File: src/rtl/spi_cap_pkg.sv
// Shared types for the SPI word capture monitor: FIFO entry payload and FSM states.
package spi_cap_pkg;

  localparam int unsigned CAP_MAX_W   = 32;
  localparam int unsigned CAP_NBITS_W = $clog2(CAP_MAX_W + 1);

  // One captured word as stored in the FIFO; narrower words are zero-extended.
  typedef struct packed {
    logic [CAP_MAX_W-1:0]   word;
    logic                   dc;
    logic                   partial;
    logic [CAP_NBITS_W-1:0] nbits;
  } cap_entry_t;

  typedef enum logic {
    IDLE  = 1'b0,
    SHIFT = 1'b1
  } cap_state_e;

endpackage

File: src/rtl/spi_cap_fifo.sv
// Show-ahead FIFO of captured words; wrap-around pointers with an extra MSB,
// registered level/full/empty flags.
module spi_cap_fifo
  import spi_cap_pkg::*;
#(
  parameter int unsigned DEPTH = 16
) (
  input  logic                         spi_sclk,
  input  logic                         resetn,
  input  logic                         i_clr,
  input  logic                         i_push,
  input  cap_entry_t                   i_data,
  input  logic                         i_pop,
  output cap_entry_t                   o_head,
  output logic [$clog2(DEPTH+1)-1:0]   o_level,
  output logic                         o_full,
  output logic                         o_empty
);

  localparam int unsigned AW    = $clog2(DEPTH);
  localparam int unsigned PW    = AW + 1;
  localparam int unsigned LVL_W = $clog2(DEPTH + 1);

  cap_entry_t         r_mem [DEPTH];
  logic [PW-1:0]      r_wptr;
  logic [PW-1:0]      r_rptr;
  logic [LVL_W-1:0]   r_level;
  logic               r_full;
  logic               r_empty;

  logic               w_do_pop;
  logic               w_do_push;
  logic [PW-1:0]      w_wptr_nxt;
  logic [PW-1:0]      w_rptr_nxt;

  // A pop frees the head slot in the same edge, so a full FIFO still accepts a push.
  assign w_do_pop   = i_pop && !r_empty;
  assign w_do_push  = i_push && (!r_full || w_do_pop);
  assign w_wptr_nxt = r_wptr + PW'(w_do_push);
  assign w_rptr_nxt = r_rptr + PW'(w_do_pop);

  always_ff @(posedge spi_sclk or negedge resetn) begin
    if (!resetn) begin
      r_wptr  <= '0;
      r_rptr  <= '0;
      r_level <= '0;
      r_full  <= 1'b0;
      r_empty <= 1'b1;
    end else if (i_clr) begin
      r_wptr  <= '0;
      r_rptr  <= '0;
      r_level <= '0;
      r_full  <= 1'b0;
      r_empty <= 1'b1;
    end else begin
      r_wptr  <= w_wptr_nxt;
      r_rptr  <= w_rptr_nxt;
      r_level <= LVL_W'(w_wptr_nxt - w_rptr_nxt);
      r_empty <= (w_wptr_nxt == w_rptr_nxt);
      r_full  <= (w_wptr_nxt[AW] != w_rptr_nxt[AW]) &&
                 (w_wptr_nxt[AW-1:0] == w_rptr_nxt[AW-1:0]);
    end
  end

  // Storage needs no reset; the head is masked while empty.
  always_ff @(posedge spi_sclk) begin
    if (w_do_push && !i_clr) begin
      r_mem[r_wptr[AW-1:0]] <= i_data;
    end
  end

  assign o_head  = r_empty ? '0 : r_mem[r_rptr[AW-1:0]];
  assign o_level = r_level;
  assign o_full  = r_full;
  assign o_empty = r_empty;

endmodule

File: src/rtl/spi_word_capture.sv
// SPI receive monitor: shifts csn-framed serial data into WORD_W-bit words tagged
// with dc, flags truncated words, and queues them with overflow/frame statistics.
module spi_word_capture
  import spi_cap_pkg::*;
#(
  parameter int unsigned WORD_W    = 32,
  parameter int unsigned DEPTH     = 16,
  parameter bit          MSB_FIRST = 1'b1
) (
  input  logic                          spi_sclk,
  input  logic                          resetn,
  input  logic                          clr,
  input  logic                          csn,
  input  logic                          spi_sdo,
  input  logic                          dc,
  input  logic                          rd_en,
  output logic                          rd_valid,
  output logic [WORD_W-1:0]             rd_word,
  output logic                          rd_dc,
  output logic                          rd_partial,
  output logic [$clog2(WORD_W+1)-1:0]   rd_nbits,
  output logic [$clog2(DEPTH+1)-1:0]    level,
  output logic                          overflow,
  output logic [15:0]                   drop_count,
  output logic [31:0]                   word_total,
  output logic [15:0]                   frame_count
);

  localparam int unsigned NB_W = $clog2(WORD_W + 1);

  cap_state_e          r_state;
  logic [NB_W-1:0]     r_bit_cnt;
  logic [WORD_W-1:0]   r_shift;
  logic                r_word_dc;
  logic                r_overflow;
  logic [15:0]         r_drop_count;
  logic [31:0]         r_word_total;
  logic [15:0]         r_frame_count;

  logic [NB_W-1:0]     w_pos;
  logic [WORD_W-1:0]   w_shift_nxt;
  logic                w_first;
  logic                w_last;
  logic                w_push_full;
  logic                w_push_part;
  logic                w_push;
  logic                w_drop;
  logic                w_full;
  logic                w_empty;
  logic                w_unused_head;
  cap_entry_t          w_push_entry;
  cap_entry_t          w_head;

  assign w_first     = (r_state == IDLE) || (r_bit_cnt == '0);
  assign w_last      = (r_state == SHIFT) && (r_bit_cnt == NB_W'(WORD_W - 1));
  assign w_pos       = MSB_FIRST ? (NB_W'(WORD_W - 1) - r_bit_cnt) : r_bit_cnt;
  assign w_shift_nxt = r_shift | (WORD_W'(spi_sdo) << w_pos);

  // Full word completes on the edge sampling its last bit; a truncated one on csn rising.
  assign w_push_full = !csn && w_last;
  assign w_push_part = csn && (r_state == SHIFT) && (r_bit_cnt != '0);
  assign w_push      = w_push_full || w_push_part;
  assign w_drop      = w_push && w_full && !rd_en;

  always_comb begin
    w_push_entry         = '0;
    w_push_entry.word    = CAP_MAX_W'(w_push_full ? w_shift_nxt : r_shift);
    w_push_entry.dc      = r_word_dc;
    w_push_entry.partial = w_push_part;
    w_push_entry.nbits   = w_push_full ? CAP_NBITS_W'(WORD_W) : CAP_NBITS_W'(r_bit_cnt);
  end

  // Frame FSM and shifter
  always_ff @(posedge spi_sclk or negedge resetn) begin
    if (!resetn) begin
      r_state   <= IDLE;
      r_bit_cnt <= '0;
      r_shift   <= '0;
      r_word_dc <= 1'b0;
    end else if (clr) begin
      r_state   <= IDLE;
      r_bit_cnt <= '0;
      r_shift   <= '0;
      r_word_dc <= 1'b0;
    end else if (!csn) begin
      r_state <= SHIFT;
      if (w_first) begin
        r_word_dc <= dc;
      end
      if (w_last) begin
        r_shift   <= '0;
        r_bit_cnt <= '0;
      end else begin
        r_shift   <= w_shift_nxt;
        r_bit_cnt <= NB_W'(r_bit_cnt + 1'b1);
      end
    end else begin
      r_state   <= IDLE;
      r_shift   <= '0;
      r_bit_cnt <= '0;
    end
  end

  // Statistics
  always_ff @(posedge spi_sclk or negedge resetn) begin
    if (!resetn) begin
      r_overflow    <= 1'b0;
      r_drop_count  <= '0;
      r_word_total  <= '0;
      r_frame_count <= '0;
    end else if (clr) begin
      r_overflow    <= 1'b0;
      r_drop_count  <= '0;
      r_word_total  <= '0;
      r_frame_count <= '0;
    end else begin
      if (w_push) begin
        r_word_total <= r_word_total + 32'd1;
      end
      if (w_drop) begin
        r_overflow <= 1'b1;
        if (r_drop_count != 16'hFFFF) begin
          r_drop_count <= r_drop_count + 16'd1;
        end
      end
      if (csn && (r_state == SHIFT)) begin
        r_frame_count <= r_frame_count + 16'd1;
      end
    end
  end

  spi_cap_fifo #(
    .DEPTH (DEPTH)
  ) u_fifo (
    .spi_sclk (spi_sclk),
    .resetn   (resetn),
    .i_clr    (clr),
    .i_push   (w_push),
    .i_data   (w_push_entry),
    .i_pop    (rd_en),
    .o_head   (w_head),
    .o_level  (level),
    .o_full   (w_full),
    .o_empty  (w_empty)
  );

  assign rd_valid      = !w_empty;
  assign rd_word       = w_head.word[WORD_W-1:0];
  assign rd_dc         = w_head.dc;
  assign rd_partial    = w_head.partial;
  assign rd_nbits      = w_head.nbits[NB_W-1:0];
  assign w_unused_head = ^{w_head.word, w_head.nbits};

  assign overflow    = r_overflow;
  assign drop_count  = r_drop_count;
  assign word_total  = r_word_total;
  assign frame_count = r_frame_count;

endmodule

File: config.mk
export PLATFORM = ihp-sg13g2
export DESIGN_NAME = spi_word_capture
export DESIGN_NICKNAME = d
export VERILOG_FILES = /design/src/rtl/spi_cap_pkg.sv /design/src/rtl/spi_cap_fifo.sv /design/src/rtl/spi_word_capture.sv
export SDC_FILE = /design/constraint.sdc
export NUM_CORES = 1
export LEC_CHECK = 0
export BUFFER_PORTS_ARGS = -buffer_cell sg13g2_buf_2
export CORE_ASPECT_RATIO = 1.4
export CORE_MARGIN = 20
export CORE_UTILIZATION = 55
export CTS_BUF_LIST = sg13g2_buf_16
export CTS_CLUSTER_DIAMETER = 100
export DETAILED_ROUTE_END_ITERATION = 8
export PLACE_DENSITY = 0.72
export SYNTH_ARGS = -nofsm -noshare
export SYNTH_HDL_FRONTEND = slang
export SYNTH_SLANG_ARGS = --single-unit
File: constraint.sdc
create_clock -name spi_sclk -period 5.5 [get_ports spi_sclk]
set_input_delay 1.1 -clock spi_sclk [delete_from_list [all_inputs] [get_ports spi_sclk]]
set_output_delay 1.1 -clock spi_sclk [all_outputs]
set_load 0.01 [all_outputs]
After elaboration in Yosys (flattened, before gate mapping)

Memories as Yosys holds them, arrays and structs flattened.
Cells that the tools add are included.

Register bits: 122
Bits in latches: 0
Memory bits (writable): 640
Bits in read-only memories: 0
Bits of input ports: 7
Output and inout bits: 111
Logic and storage cells: 88
Memories kept: 1

$add $sub $neg: 8
Multiply operators: 0
Div/mod/pow operators: 0
Order comparisons: 0
Eq/ne operators: 6
Shifts and indexed selects: 1
Muxes and demuxes: 30
Bitwise gates (word level): 2
Reductions and logical operators: 27

Memories:

| name         | depth | width | rd ports | clocked after memory_dff | wr ports | RTL line           | RTL |
|---|---|---|---|---|---|---|---|
| u_fifo.r_mem | 16    | 40    | 1        | 0                        | 1        | spi_cap_fifo.sv:24 | `cap_entry_t r_mem [DEPTH];` |

Operators by type and width:

| cell                                                 | number |
|---|---|
| two-way mux 32 bit                                   | 6 |
| two-way mux 16 bit                                   | 5 |
| two-way mux 40 bit                                   | 1 |
| adder 16 x 1 -> 16 bit (second input constant)       | 2 |
| adder 32 x 1 -> 32 bit (second input constant)       | 1 |
| OR 32 bit                                            | 1 |
| << shifter 1 x 6 -> 32 bit                           | 1 |
| two-way mux 6 bit                                    | 4 |
| inequality test 16 bit (second input constant)       | 1 |
| two-way mux 5 bit                                    | 3 |
| two-way mux 1 bit                                    | 11 |
| adder 5 x 1 -> 5 bit                                 | 2 |
| logical AND 1 bit                                    | 10 |
| nonzero test 2 bit                                   | 5 |
| adder 6 x 1 -> 6 bit (second input constant)         | 1 |
| equality test 6 x 5 -> 1 bit (second input constant) | 1 |
| logical NOT 6 bit                                    | 1 |
| nonzero test 6 bit                                   | 1 |
| subtractor 5 x 6 -> 6 bit (first input constant)     | 1 |
| equality test 5 bit                                  | 1 |
| logical NOT 1 bit                                    | 5 |
| subtractor 5 bit                                     | 1 |
| equality test 4 bit                                  | 1 |
| AND reduction 2 bit                                  | 2 |
| 4 further kinds                                      | 6 |

Logic depth before layout (Yosys ltp)

Gate-level depths: netlist of the first run.

Depth in word-level cells: 9
Depth in mapped cells: 15
Depth with buffers taken out: 9

Hierarchy

From an unflattened synthesis of the first run, not the netlist that was laid out.

Cells, all modules: 2,468
Area, all modules: 65,670.3 um^2

By module, submodules not included:

| module           | instances | cells an instance | area an instance (um^2) |
|---|---|---|---|
| spi_cap_fifo     | 1         | 1,892             | 55,870.8 |
| spi_word_capture | 1         | 576               | 9,799.5 |

Worst setup path after synthesis of the first run

OpenSTA, ideal clock, no wires.

Path kind: input to register
Start point: input port csn
End point: register r_frame_count[15] (netlist: frame_count[15])
Library setup time: 0.124 ns
Arrival: 2.478 ns
Required time: 5.376 ns
Setup slack: 2.898 ns
Stages on the path: 13
Cells stage by stage: and4_1 > buf_2 > and3_1 > buf_2 > and4_1 > buf_1 > and4_1 > and2_1 > buf_2 > nand4_1 > nor2_1 > xnor2_1 > nor2_1

Word-level cells in the longest chain between the ends: 2

RTL lines:

| what                                | RTL line                | RTL |
|---|---|---|
| start: declaration                  | spi_word_capture.sv:13  | `input logic csn,` |
| logical AND 1 bit                   | spi_word_capture.sv:126 | `if (csn && (r_state == SHIFT)) begin` |
| nonzero test 2 bit (no source line) | n/a                     |  |
| end signal: assignment              | spi_word_capture.sv:127 | `r_frame_count <= r_frame_count + 16'd1;` |
| end: declaration                    | spi_word_capture.sv:38  | `logic [15:0] r_frame_count;` |

Every way passes these cells.
A chain may end at the register's enable or synchronous reset.

Worst setup path after layout of the first run

Start point: register u_fifo.r_rptr[2]
End point: output port rd_word[5]

Word-level cells in the longest chain between the ends: 2

RTL lines:

| what                      | RTL line               | RTL |
|---|---|---|
| start: declaration        | spi_cap_fifo.sv:26     | `logic [PW-1:0] r_rptr;` |
| start signal: assignment  | spi_cap_fifo.sv:57     | `r_rptr <= w_rptr_nxt;` |
| memory read (16 x 40 bit) | n/a                    |  |
| two-way mux 40 bit        | spi_cap_fifo.sv:72     | `assign o_head = r_empty ? '0 : r_mem[r_rptr[AW-1:0]];` |
| end: declaration          | spi_word_capture.sv:18 | `output logic [WORD_W-1:0] rd_word,` |

Every way passes these cells.

==> impl_metrics.json, run 1 <==
{
  "status": "finished with violations",
  "violations": "fanout limit",
  "cp_cell_sequence": "buf_1 -> buf_1 -> buf_1 -> mux4_1 -> mux4_1 -> and2_1 -> buf_2",
  "hp-class": "reg2reg",
  "ctsResizeCount": 0,
  "ys_types": 32,
  "ys_ff_latch": 762,
  "grt-ovfl-total": 0,
  "cp.arrival_ns": 2.62,
  "wl_per_cell_um": 33.7,
  "ios": 118,
  "via_count": 21500,
  "wl_metal2_um": 68000,
  "drv_fanout": 1,
  "drt-total-wl_um": 116000,
  "clock-sinks": 762,
  "start_util_pct": 56.0,
  "cts_made_buffers": 113,
  "wl_metal4_um": 1690,
  "final_nets": 3443,
  "fp.coreArea_um2": 114000,
  "cts_hold_buffers": 0,
  "port_buffers": 117,
  "gr-usage-all-layers_pct": 10.3,
  "clock_path_buffers": 3,
  "report.final.setup_viol": 0,
  "ys_seq_area_share_pct": 58.5,
  "drive_gt1_share_pct": 6.92,
  "path_max_fanout": 8,
  "grt_max_degree": 17,
  "fmax_mhz": 269,
  "crit_top_cell": "buf_1",
  "vias_per_cell": 6.25,
  "final.setup.tns_ns": 0,
  "ys_warn_count": 1,
  "critPathCaptureType": "primary output",
  "path_class": "reg2out",
  "grt_pass1_vias": 23100,
  "hpwl_um": 88400,
  "antenna_left": 0,
  "gp_congestion": 0.497,
  "syn_inst": 2579,
  "power.leakage_uw": 2.97,
  "cts_max_level": 4,
  "insertedDiodeCount": 0,
  "rows": 105,
  "p_per_area_nw_per_um2": 166,
  "fin_worst_skew_ns": 0.0121,
  "cts_setup_buffers": 0,
  "cp.required_ns": 4.40,
  "cts_root_buf": "buf_16",
  "synthTopCellsByArea": "dfrbpq_1 58%, mux2_1 14%, mux4_1 12%, buf_1 2.4%, nand2_1 2.3%",
  "drv_slew": 0,
  "period_share_pct": 67.6,
  "die_area_um2": 145000,
  "drt_iter0_markers": 1019,
  "period_minus_slack_ns": 3.72,
  "yosys.area.top_type": "dfrbpq_1",
  "synth.cell_area_um2": 63900,
  "syn_area_per_cell_um2": 24.8,
  "finalHoldViolCount": 0,
  "clkLatencyLatePin_ns": 0.34,
  "first_pass_iters": 5,
  "rsz0062_at_grt": "no",
  "taps": 0,
  "synth_flop_cell": "dfrbpq_1",
  "syn_to_final_growth_pct": 16.3,
  "worst_slew_margin_rel_pct": 66.2,
  "peakVddDrop_mv": 2.26,
  "tightestPinTransition_ns": 0.848,
  "slowest_stage": "buf_1",
  "hold_ws_ns": 0.282,
  "path_clk_slew_ns": 0.03,
  "synth_top_cell_area_share_pct": 58.5,
  "critPathMaxStageDelay_ns": 0.44,
  "metal3_length_um": 46000,
  "drv_cap": 0,
  "grt_antenna_before_repair": 1,
  "start_kind": "flip-flop",
  "die_h_um": 443,
  "cts_tree": "built",
  "drc": 0,
  "dieWidth_um": 328,
  "grt_pass1_wl_um": 175000
}
-- area by class of cell --
type,count,area [µm²]
clock buffers,113,5130
clock inverters,3,23.6
fillers,5081,39900
inverters,17,92.5
multi-input cells,1494,23900
flip-flops and latches,762,37300
tie cells,640,4640
repair buffers,408,3180
-- worst max-delay path, delay by kind of cell, from the launching register on --
family / cells / cell delay, ns
AND/OR/NAND/NOR: 1 / 0.11
buffers and inverters: 4 / 1.20
multiplexers: 2 / 0.62
flip-flops: 1 / 0.34
-- per-layer routing --
| metal | global-route usage, % | part of all wire [%] | vias to the layer above |
|---|---|---|---|
| Metal1 | - | - | 11000 |
| Metal4 | 0.0583 | 1.5 | 2 |
| Metal3 | 14.9 | 40 | 259 |
| Metal5 | 0 | 0.012 | - |
| Metal2 | 27.5 | 59 | 10200 |
-- cells by family after synthesis --
kind of cell	Yosys count	share of synthesized area, %
AOI/OAI and AO/OA	208	2.99
xor gates and xnor gates	81	1.84
buffers and inverters	322	4.15
DFF	762	58.5
muxes	698	26.1
other	1	0.0114
and+or+nand+nor	507	6.47
-- stage by stage --
| stage | std cells | instance area [µm²] | util (%) | setup slack, ns | total power [µW] |
|---|---|---|---|---|---|
| after floorplan | 3218 | 68500 | - | 2.90 | 7770 |
| after global placement | 3321 | 69100 | 60.6 | 1.96 | 7840 |
| after detailed placement | 3321 | 69100 | 60.6 | 1.82 | 7840 |
| after CTS | 3437 | 74300 | 65.1 | 1.68 | 12400 |
| after global routing | 3437 | 74300 | 65.1 | 1.57 | 12600 |
| final | 3437 | 74300 | 65.1 | 1.78 | 12400 |
-- Yosys cell counts, drive strengths merged, types with 3 or more instances --
library cell,instances
a21oi,51
mux2,498
buf,305
o21ai,151
and4,8
a22oi,3
inv,17
nor3,9
and3,7
xnor2,42
nand2b,6
nand3,24
nand2,203
nand4,14
and2,70
nor2,142
dfrbpq,762
mux4,200
xor2,39
nor2b,14
-- placed cells by master, fill, tap and decap left out, drive strengths merged --
master / Yosys / final
buf: 305 / 521
nand4: 14 / 14
nand2: 203 / 203
nor2b: 14 / 14
a21o: 1 / 1
xnor2: 42 / 42
nand3b: 2 / 2
inv: 17 / 20
a221oi: 2 / 2
mux4: 200 / 200
nor2: 142 / 142
or3: 2 / 2
tiehi: 1 / 640
or2: 2 / 2
nor4: 2 / 2
o21ai: 151 / 151
mux2: 498 / 498
nand2b: 6 / 6
xor2: 39 / 39
and3: 7 / 7
and4: 8 / 8
a22oi: 3 / 3
dfrbpq: 762 / 762
a21oi: 51 / 51
nor3: 9 / 9
or4: 2 / 2
nand3: 24 / 24
and2: 70 / 70
-- power breakdown --
group | switching [µW] | internal [µW]
sequential | 10.2 | 7530
clock | 1580 | 2980
combinational | 159 | 90.6
-- worst paths after layout --
kind	from	end	slack, ns	cells past startpoint
max	u_fifo.r_rptr[2]	rd_word[5]	1.78	7
min	u_fifo.r_mem[6][5]	u_fifo.r_mem[6][5]	0.28	2
max reg2reg	r_bit_cnt[0]	u_fifo.r_mem[15][21]	2.49	10
min reg2reg	u_fifo.r_mem[6][5]	u_fifo.r_mem[6][5]	0.28	2
max in group asynchronous	resetn	frame_count[14]	3.32	6
min in group asynchronous	resetn	word_total[26]	0.97	1
-- flip-flops by register name, indices dropped and copies added, names as in the netlist --
register,flops
u_fifo.r_mem,640
u_fifo.r_wptr,5
r_bit_cnt,6
drop_count,16
r_word_dc,1
word_total,32
u_fifo.o_full,1
u_fifo.o_level,5
overflow,1
frame_count,16
u_fifo.o_empty,1
r_state,1
r_shift,32
u_fifo.r_rptr,5
(Power assumes the default switching activity.)
==> inputs of run 2 (changes only) <==
==> constraint.sdc (replaced) <==
create_clock -name spi_sclk -period 3.75 [get_ports spi_sclk]
set_input_delay 0.75 -clock spi_sclk [delete_from_list [all_inputs] [get_ports spi_sclk]]
set_output_delay 0.75 -clock spi_sclk [all_outputs]
set_load 0.01 [all_outputs]
==> impl_metrics.json, run 2 (synthesis results as in run 1) <==
{
  "report.final.setup_viol": 0,
  "cp.arrival_ns": 2.24,
  "drt_iter0_markers": 941,
  "critPathCaptureType": "primary output",
  "violations": "fanout limit",
  "port_buffers": 117,
  "dieWidth_um": 328,
  "drt-total-wl_um": 116000,
  "gr-usage-all-layers_pct": 10.3,
  "fin_worst_skew_ns": 0.00993,
  "fp.coreArea_um2": 114000,
  "cts_tree": "built",
  "first_pass_iters": 4,
  "nFillCells": 5050,
  "drv_slew": 0,
  "grt_pass1_wl_um": 176000,
  "finalHoldViolCount": 0,
  "status": "finished with violations",
  "gp_congestion": 0.494,
  "slowest_stage": "dfrbpq_1",
  "antenna_left": 0,
  "cts_hold_buffers": 0,
  "period_minus_slack_ns": 2.99,
  "die_area_um2": 145000,
  "grt_max_degree": 17,
  "fmax_mhz": 334,
  "drc": 0,
  "path_clk_slew_ns": 0.03,
  "peakVddDrop_mv": 5.59,
  "path_class": "reg2out",
  "rsz0062_at_grt": "no",
  "cts_max_level": 4,
  "largest_register_ffs": 640,
  "drive_gt1_share_pct": 7.73,
  "dp_cells": 3339,
  "ios": 118,
  "wl_metal2_um": 67700,
  "power.leakage_uw": 2.96,
  "start_util_pct": 56.0,
  "hpwl_um": 88400,
  "die_h_um": 443,
  "taps": 0,
  "metal3_length_um": 46300,
  "p_per_area_nw_per_um2": 243,
  "grt-ovfl-total": 0,
  "wl_metal4_um": 2030,
  "grt_antenna_before_repair": 0,
  "cts_made_buffers": 113,
  "cp.required_ns": 3.00,
  "path_buf_inv": 4,
  "grt_pass1_vias": 23000,
  "ctsResizeCount": 0,
  "path_max_fanout": 8,
  "stdcell_count": 3454,
  "cts_root_buf": "buf_16",
  "clock-sinks": 762,
  "period_share_pct": 79.9,
  "crit_family": "buffers and inverters",
  "hp-class": "reg2reg",
  "clock_path_buffers": 3,
  "final.setup.tns_ns": 0,
  "via_count": 21400,
  "final_cell_mix": "762 x dfrbpq_1, 640 x tiehi, 498 x mux2_1, 279 x buf_1, 203 x nand2_1",
  "rows": 105,
  "start_kind": "flip-flop",
  "syn_to_final_growth_pct": 16.6,
  "cp_cell_sequence": "buf_2 -> buf_1 -> buf_1 -> mux4_1 -> mux4_1 -> and2_1 -> buf_2",
  "wl_per_cell_um": 33.6,
  "critPathMaxStageDelay_ns": 0.41,
  "cts_setup_buffers": 0,
  "drv_fanout": 1,
  "tightestPinTransition_ns": 0.740,
  "insertedDiodeCount": 0,
  "drv_cap": 0,
  "final_nets": 3461,
  "clkLatencyLatePin_ns": 0.34,
  "vias_per_cell": 6.19,
  "layout_commonest_cell": "dfrbpq_1",
  "worst_slew_margin_rel_pct": 70.5
}
run 2: cell types whose count changed in the layout (fill, tap and decap cells not counted):
cell   delta
buf_4     +5
buf_8     +1
inv_1     -1
buf_1    -11
buf_2    +23
run 2: area by class of cell:
class	instances	area, µm²	share of cell area [%]
Clock buffer	113	5130	6.88
Clock inverter	2	18.1	0.0244
Inverter	17	92.5	0.124
Multi-Input combinational cell	1494	23900	32.0
Sequential cell	762	37300	50.1
Tie cell	640	4640	6.24
Timing Repair Buffer	426	3400	4.57
run 2: worst paths after layout:
path                                    startpoint                    to  slack (ns)  cells after the start
min in group asynchronous                   resetn        word_total[26]        0.63                      1
worst max-delay path              u_fifo.r_rptr[2]           rd_nbits[2]        0.76                      7
worst min register to register  u_fifo.r_mem[0][8]    u_fifo.r_mem[0][8]        0.28                      2
max in group asynchronous                   resetn        frame_count[1]        2.18                      5
worst min-delay path            u_fifo.r_mem[0][8]    u_fifo.r_mem[0][8]        0.28                      2
worst max register to register        r_bit_cnt[0]  u_fifo.r_mem[15][11]        1.08                      9
run 2: worst register-to-register path: stages (launching register included):
cell and delay, ns:
dfrbpq_1 0.25, nand3_1 0.24, o21ai_1 0.23, nand3_1 0.37, nor2_1 0.16, nand3_1 0.16, nor2_1 0.39, buf_4 0.29
buf_1 0.26, mux2_1 0.22
run 2: layer usage:
layer	part of all wire, %	global-route usage (%)	up-vias
Metal2	58	27.5	10100
Metal3	40	15.0	292
Metal4	1.7	0.0933	2
Metal5	0.010	0	-
Metal1	-	-	11000
run 2: per-stage QoR:
step	total power (µW)	area [µm²]	utilization, %	worst slack (ns)	hold WS [ns]
after floorplan	11400	68500	-	1.50	0.262
after global routing	18500	74500	65.3	0.589	0.291
after CTS	18100	74500	65.3	0.671	0.283
final	18100	74500	65.3	0.756	0.281
after global placement	11500	69300	60.8	0.810	0.271
after detailed placement	11500	69300	60.8	0.782	0.276
run 2: where the power goes:
group          switching (µW)  total, µW  internal, µW
registers                15.7      11100         11000
logic                     229        363           134
clock network            2330       6700          4380
total                    2570      18100         15600
==> inputs of run 3 (changes only) <==
==> constraint.sdc (replaced) <==
create_clock -name spi_sclk -period 2.95 [get_ports spi_sclk]
set_input_delay 0.59 -clock spi_sclk [delete_from_list [all_inputs] [get_ports spi_sclk]]
set_output_delay 0.59 -clock spi_sclk [all_outputs]
set_load 0.01 [all_outputs]
==> impl_metrics.json, run 3 (synthesis results as in run 1) <==
{
  "finalPower_uw": 23100,
  "power.leakage_uw": 2.96,
  "cp_cell_sequence": "buf_2 -> buf_1 -> mux4_1 -> mux4_1 -> and2_1 -> buf_2",
  "taps": 0,
  "reg2reg_slack_ns": 0.54,
  "drt_iter0_markers": 947,
  "grt_pass1_vias": 22800,
  "holdPathStages": 2,
  "vias_per_cell": 6.20,
  "layout_commonest_cell": "dfrbpq_1",
  "grt-ovfl-total": 0,
  "peakVddDrop_mv": 5.44,
  "syn_to_final_growth_pct": 17.1,
  "drive_gt1_share_pct": 8.57,
  "gp_congestion": 0.500,
  "insertedDiodeCount": 0,
  "period_share_pct": 90.0,
  "gr-usage-all-layers_pct": 10.5,
  "drv_slew": 0,
  "via_count": 21500,
  "p_comb_share_pct": 2.0,
  "final.setup.tns_ns": 0,
  "critPathMaxStageDelay_ns": 0.37,
  "ctsResizeCount": 0,
  "antenna_left": 0,
  "largest_register_ffs": 640,
  "hp-class": "reg2reg",
  "power_frac_seq_pct": 61.0,
  "r2r_end": "u_fifo.r_mem[3][31]",
  "rsz0062_at_grt": "no",
  "ios": 118,
  "clock-sinks": 762,
  "clock_path_buffers": 3,
  "cts_setup_buffers": 0,
  "hold_start": "u_fifo.r_mem[4][3]",
  "violations": "fanout limit",
  "stdcell_count": 3467,
  "holdPathEnd": "u_fifo.r_mem[4][3]",
  "fp.coreArea_um2": 114000,
  "status": "finished with violations",
  "wl_per_cell_um": 33.8,
  "slowest_stage": "buf_1",
  "grt_max_degree": 17,
  "die_h_um": 443,
  "nFillCells": 5018,
  "swShare_pct": 14.2,
  "grt_pass1_wl_um": 176000,
  "rows": 105,
  "final_nets": 3474,
  "critPathCaptureType": "primary output",
  "report.final.setup_viol": 0,
  "tightestPinTransition_ns": 0.535,
  "post-route-util_pct": 65.5,
  "start_kind": "flip-flop",
  "cts_max_level": 4,
  "clkLatencyLatePin_ns": 0.35,
  "r2r_start": "r_bit_cnt[3]",
  "die_area_um2": 145000,
  "worst_slew_margin_rel_pct": 78.7,
  "dieWidth_um": 328,
  "finalHoldViolCount": 0,
  "worstSetupStartpoint": "u_fifo.r_rptr[2]",
  "cts_hold_buffers": 0,
  "p_per_area_nw_per_um2": 308,
  "fin_worst_skew_ns": 0.0167,
  "start_util_pct": 56.0,
  "period_minus_slack_ns": 2.65,
  "drv_cap": 0,
  "p_int_uw": 19800,
  "drc": 0,
  "reg2reg_depth": 8,
  "grt_antenna_before_repair": 0,
  "drt-total-wl_um": 117000,
  "path_clk_slew_ns": 0.02,
  "cp.required_ns": 2.36,
  "p_clk_share_pct": 37.0,
  "final_cell_mix": "762 x dfrbpq_1, 640 x tiehi, 498 x mux2_1, 262 x buf_1, 203 x nand2_1",
  "dp_cells": 3352,
  "drv_fanout": 1,
  "path_class": "reg2out",
  "cp.arrival_ns": 2.06,
  "p_sw_uw": 3280,
  "hpwl_um": 88500,
  "fmax_mhz": 377,
  "cts_tree": "built",
  "path_max_fanout": 8,
  "first_pass_iters": 5,
  "cts_root_buf": "buf_16",
  "port_buffers": 117,
  "cts_made_buffers": 113
}
[run 3: changes by cell type in the layout (fill, tap and decap cells not counted), sizes merged]
cell and delta:
buf +13
[run 3: layout make-up]
class,instances,area [µm²],share of cell area [%]
repair buffers,439,3690,4.94
clock buffers,113,5130,6.86
tie cells,640,4640,6.21
clock inverters,2,18.1,0.0243
inverters,17,92.5,0.124
multi-input cells,1494,23900,31.9
flip-flops and latches,762,37300,49.9
[run 3: layer usage]
| metal | global-route usage [%] | vias to the layer above | routed length (µm) |
|---|---|---|---|
| Metal5 | 0 | - | 0 |
| Metal4 | 0.233 | 0 | 2360 |
| Metal3 | 15.1 | 331 | 46700 |
| Metal2 | 27.8 | 10100 | 68000 |
| Metal1 | - | 11100 | - |
[run 3: worst max-delay path: cells and delay by family, from the launching register on]
family	cells	cell delay (ns)
buf+inv	3	0.71
mux	2	0.55
flops	1	0.36
simple gates	1	0.08
[run 3: worst max-delay path by stage]
stage / end / depth (start not counted)
floorplan: frame_count[15] / 13
global placement: u_fifo.r_mem[3][37] / 9
detailed placement: u_fifo.r_mem[3][31] / 9
CTS: rd_partial / 6
global route: rd_nbits[2] / 6
finish: rd_word[6] / 6
[run 3: through the flow]
step	cell area (µm²)	setup WS [ns]	hold WS (ns)
finish	74800	0.296	0.281
global route	74800	0.107	0.292
floorplan	68500	0.858	0.262
CTS	74800	0.171	0.284
detailed placement	69600	0.397	0.278
global placement	69600	0.483	0.271
[run 3: power by group through the flow]
stage,combinational [µW],sequential (µW),clock [µW]
after floorplan,336,14200,0
after global placement,446,14200,0
after detailed placement,451,14200,0
after CTS,453,14100,8570
after global routing,515,14100,8920
final,470,14100,8530
